===== src/rtl/csr_regfile.sv =====
// Machine-mode CSR register file: mstatus/mie/mtvec/mepc/mcause/mip, interrupt trap entry
// and MRET, with a registered one-cycle PC redirect to fetch.
module csr_regfile #(
  parameter int unsigned XLEN = 32
) (
  input  logic            i_clk,
  input  logic            i_rst_n,
  input  logic            i_csr_wr_req,
  input  logic            i_csr_reg_rd,
  input  logic            i_is_mret,
  input  logic            i_instr_valid,
  input  logic [11:0]     i_csr_addr,
  input  logic [XLEN-1:0] i_csr_wdata,
  input  logic [XLEN-1:0] i_pc,
  input  logic            i_timer_intr,
  input  logic            i_ext_intr,
  output logic [XLEN-1:0] o_csr_rdata,
  output logic            o_epc_taken,
  output logic [XLEN-1:0] o_excp_pc
);

  localparam logic [11:0] AddrMstatus = 12'h300;
  localparam logic [11:0] AddrMie     = 12'h304;
  localparam logic [11:0] AddrMtvec   = 12'h305;
  localparam logic [11:0] AddrMepc    = 12'h341;
  localparam logic [11:0] AddrMcause  = 12'h342;
  localparam logic [11:0] AddrMip     = 12'h344;

  typedef enum logic {StRun, StRedirect} state_e;

  state_e          r_state, w_state_nxt;
  logic            r_mstatus_mie, w_mstatus_mie_nxt;
  logic            r_mstatus_mpie, w_mstatus_mpie_nxt;
  logic            r_mtie, w_mtie_nxt;
  logic            r_meie, w_meie_nxt;
  logic [XLEN-1:0] r_mtvec, w_mtvec_nxt;
  logic [XLEN-1:0] r_mepc, w_mepc_nxt;
  logic [XLEN-1:0] r_mcause, w_mcause_nxt;
  logic [1:0]      r_tsync, r_esync;
  logic            r_epc_taken, w_epc_taken_nxt;
  logic [XLEN-1:0] r_excp_pc, w_excp_pc_nxt;

  logic [XLEN-1:0] w_mstatus, w_mie, w_mip;
  logic            w_take_irq, w_ext_sel;
  logic [4:0]      w_cause_code;
  logic [XLEN-1:0] w_trap_base, w_trap_pc, w_trap_cause;

  assign w_mstatus = {{(XLEN-8){1'b0}}, r_mstatus_mpie, 3'b000, r_mstatus_mie, 3'b000};
  assign w_mie     = {{(XLEN-12){1'b0}}, r_meie, 3'b000, r_mtie, 7'b0000000};
  assign w_mip     = {{(XLEN-12){1'b0}}, r_esync[1], 3'b000, r_tsync[1], 7'b0000000};

  // A same-cycle CSR write or MRET defers the interrupt so their updates never collide.
  assign w_take_irq = r_mstatus_mie & i_instr_valid & ~i_csr_wr_req & ~i_is_mret &
                      (|(w_mip & w_mie));

  assign w_ext_sel    = r_esync[1] & r_meie;
  assign w_cause_code = w_ext_sel ? 5'd11 : 5'd7;
  assign w_trap_cause = {1'b1, {(XLEN-6){1'b0}}, w_cause_code};
  assign w_trap_base  = {r_mtvec[XLEN-1:2], 2'b00};
  assign w_trap_pc    = r_mtvec[0] ? w_trap_base + {{(XLEN-7){1'b0}}, w_cause_code, 2'b00}
                                   : w_trap_base;

  always_comb begin
    o_csr_rdata = '0;
    if (i_csr_reg_rd) begin
      case (i_csr_addr)
        AddrMstatus: o_csr_rdata = w_mstatus;
        AddrMie:     o_csr_rdata = w_mie;
        AddrMtvec:   o_csr_rdata = r_mtvec;
        AddrMepc:    o_csr_rdata = r_mepc;
        AddrMcause:  o_csr_rdata = r_mcause;
        AddrMip:     o_csr_rdata = w_mip;
        default:     o_csr_rdata = '0;
      endcase
    end
  end

  always_comb begin
    w_state_nxt        = r_state;
    w_mstatus_mie_nxt  = r_mstatus_mie;
    w_mstatus_mpie_nxt = r_mstatus_mpie;
    w_mtie_nxt         = r_mtie;
    w_meie_nxt         = r_meie;
    w_mtvec_nxt        = r_mtvec;
    w_mepc_nxt         = r_mepc;
    w_mcause_nxt       = r_mcause;
    w_epc_taken_nxt    = 1'b0;
    w_excp_pc_nxt      = r_excp_pc;

    if (i_csr_wr_req) begin
      case (i_csr_addr)
        AddrMstatus: begin
          w_mstatus_mie_nxt  = i_csr_wdata[3];
          w_mstatus_mpie_nxt = i_csr_wdata[7];
        end
        AddrMie: begin
          w_mtie_nxt = i_csr_wdata[7];
          w_meie_nxt = i_csr_wdata[11];
        end
        AddrMtvec:  w_mtvec_nxt  = {i_csr_wdata[XLEN-1:2], 1'b0, i_csr_wdata[0]};
        AddrMepc:   w_mepc_nxt   = {i_csr_wdata[XLEN-1:2], 2'b00};
        AddrMcause: w_mcause_nxt = i_csr_wdata;
        default: ;
      endcase
    end

    case (r_state)
      StRun: begin
        if (i_is_mret && i_instr_valid) begin
          w_mstatus_mie_nxt  = r_mstatus_mpie;
          w_mstatus_mpie_nxt = 1'b1;
          w_epc_taken_nxt    = 1'b1;
          w_excp_pc_nxt      = r_mepc;
          w_state_nxt        = StRedirect;
        end else if (w_take_irq) begin
          w_mepc_nxt         = i_pc;
          w_mcause_nxt       = w_trap_cause;
          w_mstatus_mpie_nxt = r_mstatus_mie;
          w_mstatus_mie_nxt  = 1'b0;
          w_epc_taken_nxt    = 1'b1;
          w_excp_pc_nxt      = w_trap_pc;
          w_state_nxt        = StRedirect;
        end
      end
      StRedirect: w_state_nxt = StRun;
      default:    w_state_nxt = StRun;
    endcase
  end

  always_ff @(posedge i_clk or negedge i_rst_n) begin
    if (!i_rst_n) begin
      r_state        <= StRun;
      r_mstatus_mie  <= 1'b0;
      r_mstatus_mpie <= 1'b0;
      r_mtie         <= 1'b0;
      r_meie         <= 1'b0;
      r_mtvec        <= '0;
      r_mepc         <= '0;
      r_mcause       <= '0;
      r_tsync        <= '0;
      r_esync        <= '0;
      r_epc_taken    <= 1'b0;
      r_excp_pc      <= '0;
    end else begin
      r_state        <= w_state_nxt;
      r_mstatus_mie  <= w_mstatus_mie_nxt;
      r_mstatus_mpie <= w_mstatus_mpie_nxt;
      r_mtie         <= w_mtie_nxt;
      r_meie         <= w_meie_nxt;
      r_mtvec        <= w_mtvec_nxt;
      r_mepc         <= w_mepc_nxt;
      r_mcause       <= w_mcause_nxt;
      r_tsync        <= {r_tsync[0], i_timer_intr};
      r_esync        <= {r_esync[0], i_ext_intr};
      r_epc_taken    <= w_epc_taken_nxt;
      r_excp_pc      <= w_excp_pc_nxt;
    end
  end

  assign o_epc_taken = r_epc_taken;
  assign o_excp_pc   = r_excp_pc;

endmodule


===== config.mk =====
export PLATFORM = ihp-sg13g2
export DESIGN_NAME = csr_regfile
export DESIGN_NICKNAME = d
export VERILOG_FILES = /design/src/rtl/csr_regfile.sv
export SDC_FILE = /design/constraint.sdc
export NUM_CORES = 1
export LEC_CHECK = 0
export ABC_AREA = 1
export BUFFER_PORTS_ARGS = -buffer_cell sg13g2_buf_4
export CORE_MARGIN = 35
export CORE_UTILIZATION = 35
export CTS_CLUSTER_DIAMETER = 80
export DETAILED_ROUTE_END_ITERATION = 10
export GPL_ROUTABILITY_DRIVEN = 1
export PLACE_DENSITY = 0.57
export SLEW_MARGIN = 20
export SYNTH_ARGS = -nofsm -noshare
export SYNTH_HDL_FRONTEND = slang
export SYNTH_SLANG_ARGS = --single-unit

===== constraint.sdc =====
create_clock -name i_clk -period 2 [get_ports i_clk]
set_input_delay 0.4 -clock i_clk [delete_from_list [all_inputs] [get_ports i_clk]]
set_output_delay 0.4 -clock i_clk [all_outputs]
set_load 0.03 [all_outputs]

==> results of run 1 <==
==> cells by family after synthesis <==
logic type | after synthesis | share of synthesized area, %
and+or+nand+nor | 273 | 17.27
AOI/OAI and AO/OA | 259 | 20.63
buffers and inverters | 175 | 8.860
DFF | 136 | 52.05
muxes | 6 | 0.8505
xor gates and xnor gates | 3 | 0.3402
==> power by group through the flow <==
stage,clock network (uW),logic (uW),registers (uW)
after detailed placement,0,509,3800
after floorplan,0,117,3870
after global routing,3540,555,3780
after global placement,0,507,3800
after CTS,3410,512,3780
final,3390,508,3770
==> through the flow <==
stage	setup TNS, ps	cells
2_1_floorplan	0	852
3_3_place_gp	-806.4	1091
3_5_place_dp	-2001	1091
4_1_cts	-430.7	1149
5_1_grt	-3549	1152
6_report	-299.3	1152
==> Yosys cell counts, types with 7 or more instances <==
library cell,number
nand2_1,138
nor2_1,54
inv_1,119
o21ai_1,85
nand3_1,31
a221oi_1,29
nor3_1,7
a21oi_1,71
nand2b_1,7
a22oi_1,73
nand2_2,7
buf_1,37
dfrbpq_1,136
buf_2,13
==> registers in the layout (all words and copies together) (netlist names) <==
name            cells
o_epc_taken         1
o_excp_pc          32
r_esync             2
r_mcause           32
r_meie              1
r_mepc             32
r_mstatus_mie       1
r_mstatus_mpie      1
r_mtie              1
r_mtvec            31
r_tsync             2
==> cell usage in the layout (no fill, tap or decap), types with 4 or more instances in the layout <==
cell,synthesis,routed
nor4_1,5,4
o21ai_1,85,85
buf_16,0,19
a21oi_1,71,46
nor2_1,54,53
buf_4,1,127
a22oi_1,73,73
nand3_1,31,31
buf_1,37,98
nor3_1,7,7
inv_1,119,124
a21oi_2,0,25
nor3_2,5,5
buf_8,3,83
buf_2,13,19
nand2_2,7,16
nor2b_1,5,5
nand2b_1,7,7
nand4_1,6,6
nand2_1,138,129
a221oi_1,29,29
dfrbpq_1,136,136
mux2_1,6,6
inv_2,2,4
==> routing by layer <==
layer   global-route usage, %  routed length, um  part of all wire, %  up-vias
Metal1                      -                  -                    -     3620
Metal2                  17.22              20060                   52     3348
Metal3                  12.20              17530                   46      117
Metal4                      0                724                  1.9        0
Metal5                      0                  0                    0        -
==> repair_timing <==
| item | 4_1_cts | 5_1_grt |
|---|---|---|
| setup buffers | 1 | 3 |
| setup endpoints to repair | 31 | 32 |
| resized for setup | 9 | 74 |
| pin swaps | 1 | 18 |
==> how the worst max path moves through the flow <==
| stage | slack, ps | start | to |
|---|---|---|---|
| finish | -40 | i_csr_addr[8] | o_csr_rdata[0] |
| floorplan | 120 | i_csr_addr[7] | o_csr_rdata[3] |
| global route | -150 | i_csr_addr[11] | o_csr_rdata[0] |
| global placement | -90 | i_csr_addr[7] | o_csr_rdata[21] |
| detailed placement | -100 | i_csr_addr[7] | o_csr_rdata[18] |
| CTS | -50 | i_csr_addr[7] | o_csr_rdata[21] |
==> critical path: stages <==
cell	delay, ps
buf_4	60
nand4_1	140
nor4_2	150
and2_2	160
nand2_2	50
nor3_2	160
buf_8	130
buf_1	100
nand2_1	60
a21oi_1	90
buf_4	140
==> cell type report <==
type | instances | area [um2] | area share [%]
multi-input combinational | 541 | 5193 | 28.66
timing repair buffer | 297 | 4042 | 22.31
sequential | 136 | 6662 | 36.78
clock inverter | 8 | 43.55 | 0.2404
inverter | 121 | 671.3 | 3.706
clock buffer | 49 | 1504 | 8.302
==> metrics.cfg, run 1 <==
[outcome]
status = complete, but fails checks
failed_checks = max-fanout violations, negative setup slack

[timing]
layout_setup_ws_ps = -37.09
tightest_slew_ps = 297.5
report.final.hold_viol_count = 0
report.final.slew_viol_count = 0
clock_skew_ps = 5.462
hold_ws_ps = 117.3
finalCritPeriodShare_pct = 101.9
drv_fanout = 1
setup_viol = 16
rsz0062_at_grt = true
period_needed_ps = 2037
timing.fmax_mhz = 490.9
relSlewSlack_pct = 88.13

[synthesis]
synth_fp_nets = 936
ys_seq_area_share_pct = 52.05
synthCells = 852
synth_cell_types = 29
yosysWarnings = 1
synth_ff_type = dfrbpq_1
synth.area.top_cells = dfrbpq_1, nand2_1, a22oi_1
synth-seq-cells = 136
netlist_area_um2 = 12800
synth_top_area_cell = dfrbpq_1
yosysTopAreaCellShare_pct = 52.05
synth.avg_cell_area_um2 = 15.03

[power]
powerDensity_nw_per_um2 = 423.5
clkPwrFrac_pct = 44.2
p_switching_uw = 1334
p_sw_share_pct = 17.39
comb_power_share_pct = 6.6
power_uw = 7672
leakagePower_uw = 1.226
p_seq_share_pct = 49.2
p_int_uw = 6336
peakVddDrop_v = 0.01593

[worst_setup_path]
r2r_slack_ps = 210
rr_endpoint = o_excp_pc[29]$_DFFE_PN0P_
arrival_ps = 1640
worst-path-max-fanout = 5
crit_type = primary input to primary output
startpoint_type = primary input
crit_required_ps = 1600
rr_worst_depth = 12
end_kind = primary output
r2r_start = r_esync[1]$_DFF_PN0_

[drt]
drtAntennaViolNets = 0
via_per_inst = 6.150
wl_per_cell_um = 33.26
drt_iter0_drc = 371
routed_wl_um = 38310
drcViolationCount = 0
vias = 7085
dr.pass1.iters = 4

[placed_design]
routabilityCongestion = 0.5155
portBuffers = 148
dp_slack_ps = -102.1
dpl_cell_area_um2 = 15960
dp_hpwl_um = 30710

[floorplan]
coreArea_um2 = 35380
rows = 49
die_height_um = 261.3
start_util_pct = 36.18
fp.dieW_um = 261.3
ios = 149
die-area_um2 = 68250
tapCellCount = 0

[clock_network]
clk_pin_slew_ps = 30
postCtsHoldBufs = 0
cts_tree = built
clock-sinks = 136
cts_made_buffers = 49
h-tree-depth = 5
root_buffer = buf_8
cts.path.max_buffers = 3
clk_latency_ps = 370

[min_path]
holdPathEnd = r_tsync[0]$_DFF_PN0_
hold_path_startpoint = i_timer_intr
hold_path_class = primary input to flop
min_path_cells = 1

[final_layout]
drive_gt1_share_pct = 26.48
fill_cells = 2040
n_antenna_cell = 0
fin_area_um2 = 18120
fin_nets = 1230
final_util_pct = 51.20
syn_to_final_growth_pct = 41.51

[global_routing]
antenna_found_initial = 0
grt_pass1_wl_um = 55980
grt_max_degree = 17
grt_pass1_vias = 7377
grt_overflow = 0
grtUsageTotal_pct = 7.239

[flow_run]
maxCapViolCount = 0

No activity file was read; power rests on OpenSTA's default activity.
==> inputs of run 2 (changes only) <==
clock period = 2.4 ns   (was 2 ns; I/O delays follow)
==> metrics.cfg, run 2 (same netlist as run 1, synthesis figures left out) <==
[global_routing]
antenna_found_initial = 0  ; unchanged
grt_overflow = 0  ; unchanged
grtUsageTotal_pct = 7.206  ; -0.033 points
grt_pass1_wl_um = 55280  ; -1.2%
grt_pass1_vias = 7142  ; -3.2%
grt_max_degree = 17  ; unchanged

[power]
p_seq_share_pct = 49.3  ; about the same
clkPwrFrac_pct = 44.3  ; about the same
p_sw_share_pct = 17.39  ; about the same
p_switching_uw = 1110  ; -17%
p_int_uw = 5273  ; -17%
leakagePower_uw = 1.258  ; +2.6%
powerDensity_nw_per_um2 = 375.3  ; -11%
peakVddDrop_v = 0.006271  ; -61%
comb_power_share_pct = 6.4  ; -0.2 points

[floorplan]
die_height_um = 261.3  ; unchanged
start_util_pct = 36.18  ; unchanged
die-area_um2 = 68250  ; unchanged
fp.dieW_um = 261.3  ; unchanged
ios = 149  ; unchanged
tapCellCount = 0  ; unchanged
coreArea_um2 = 35380  ; unchanged
rows = 49  ; unchanged

[clock_network]
cts_made_buffers = 49  ; unchanged
clk_latency_ps = 370  ; about the same
clk_pin_slew_ps = 30  ; about the same
postCtsHoldBufs = 0  ; unchanged
root_buffer = buf_8
clock-sinks = 136  ; unchanged
h-tree-depth = 5  ; unchanged
cts_tree = built
cts.path.max_buffers = 3  ; unchanged

[worst_setup_path]
worst-path-max-fanout = 8  ; +3
arrival_ps = 1810  ; +170 ps
path_buf_inv = 6  ; +2
end_kind = primary output
max_stage_delay_ps = 150  ; about the same
crit_path_frequent_cell = buf_4
critPathSlowestCell = buf_4
startpoint_type = primary input
crit_required_ps = 1920  ; +320 ps
crit_type = primary input to primary output
cp_cell_sequence = buf_4 -> inv_1 -> nand4_1 -> nor4_2 -> and2_1 -> nand4_1 -> inv_1 -> buf_4 -> buf_4 -> a22oi_1 -> a21oi_1 -> buf_4
cp_top_family = buffers and inverters

[timing]
timing.fmax_mhz = 436.8
tightest_slew_ps = 452.1  ; +154.6 ps
finalCritPeriodShare_pct = 95.39
setup_tns_ps = 0  ; +299.3 ps
relSlewSlack_pct = 81.97  ; -6.2 points
hold_ws_ps = 191.7  ; +74.45 ps
clock_skew_ps = 6.324  ; +0.8618 ps
period_needed_ps = 2289
setup_viol = 0  ; -16
drv_fanout = 1  ; unchanged
report.final.slew_viol_count = 0  ; unchanged
report.final.hold_viol_count = 0  ; unchanged

[outcome]
status = complete, but fails checks
failed_checks = max-fanout violations

[final_layout]
mostFrequentLayoutCells = buf_4, nand2_1, dfrbpq_1
final_common_cell = buf_4
final_util_pct = 48.08  ; -3.1 points
seq_area_um2 = 6662  ; unchanged
drive_gt1_share_pct = 21.18  ; -5.3 points
fill_cells = 2137  ; +4.8%
syn_to_final_growth_pct = 32.88
fin_nets = 1192  ; -3.1%
n_antenna_cell = 0  ; unchanged
multi_input_area_um2 = 5017  ; -3.4%

[drt]
vias = 6899  ; -2.6%
routed_wl_um = 37540  ; -2.0%
dr.pass1.iters = 5  ; +1
wl_per_cell_um = 33.70  ; +1.3%
drt_iter0_drc = 346  ; -6.7%
drcViolationCount = 0  ; unchanged
via_per_inst = 6.193  ; +0.70%
drtAntennaViolNets = 0  ; unchanged

[placed_design]
portBuffers = 148  ; unchanged
dp_hpwl_um = 29950  ; -2.5%
routabilityCongestion = 0.5164  ; +0.17%

[flow_run]
maxCapViolCount = 0  ; unchanged

[min_path]
hold_path_class = flop to flop

[run 2: through the flow]
step / power (uW) / area [um2] / worst slack [ps] / cells
after CTS: 6405 / 16990 / 56.93 / 1113
final: 6385 / 17010 / 110.5 / 1114
after global placement: 3585 / 15440 / 42.94 / 1056
after detailed placement: 3586 / 15440 / 62.22 / 1056
after global routing: 6558 / 17010 / -1.061 / 1114
after floorplan: 3321 / 12800 / 358.4 / 852
[run 2: cell type report]
cell class	count	share of cell area (%)
clock inverters	8	0.2560
multi-input cells	541	29.49
repair buffers	259	18.36
inverters	121	3.893
flip-flops and latches	136	39.16
clock buffers	49	8.842
[run 2: path summary, 6_finish.rpt]
kind                                 startpoint                       end  slack [ps]  depth (start not counted)
min                        r_esync[0]$_DFF_PN0_      r_esync[1]$_DFF_PN0_         190                          0
max                               i_csr_addr[7]           o_csr_rdata[31]         110                         12
max in group asynchronous               i_rst_n    r_mcause[28]$_DFF_PN0_        1350                          4
min reg2reg                r_esync[0]$_DFF_PN0_      r_esync[1]$_DFF_PN0_         190                          0
max reg2reg                r_esync[1]$_DFF_PN0_  r_mstatus_mpie$_DFF_PN0_         410                         10
min in group asynchronous               i_rst_n    r_mcause[22]$_DFF_PN0_         340                          1
[run 2: power groups by stage]
stage               clock network [uW]  registers, uW  logic (uW)
finish                            2830           3150         408
global route                      2960           3150         447
CTS                               2840           3150         419
detailed placement                   0           3170         417
global placement                     0           3170         415
floorplan                            0           3220        97.3
[run 2: what timing repair did]
item	in CTS	in global routing
endpoints found under the setup margin	0	24
gates resized for setup	0	3
endpoints found under the hold margin	0	0
setup buffers	0	1
[run 2: metal layers]
metal / routed length (um) / global-route usage [%] / up-vias
Metal2: 19610 / 17.28 / 3243
Metal5: 5 / 0 / -
Metal1: - / - / 3532
Metal3: 17170 / 12.03 / 121
Metal4: 753 / 0 / 3
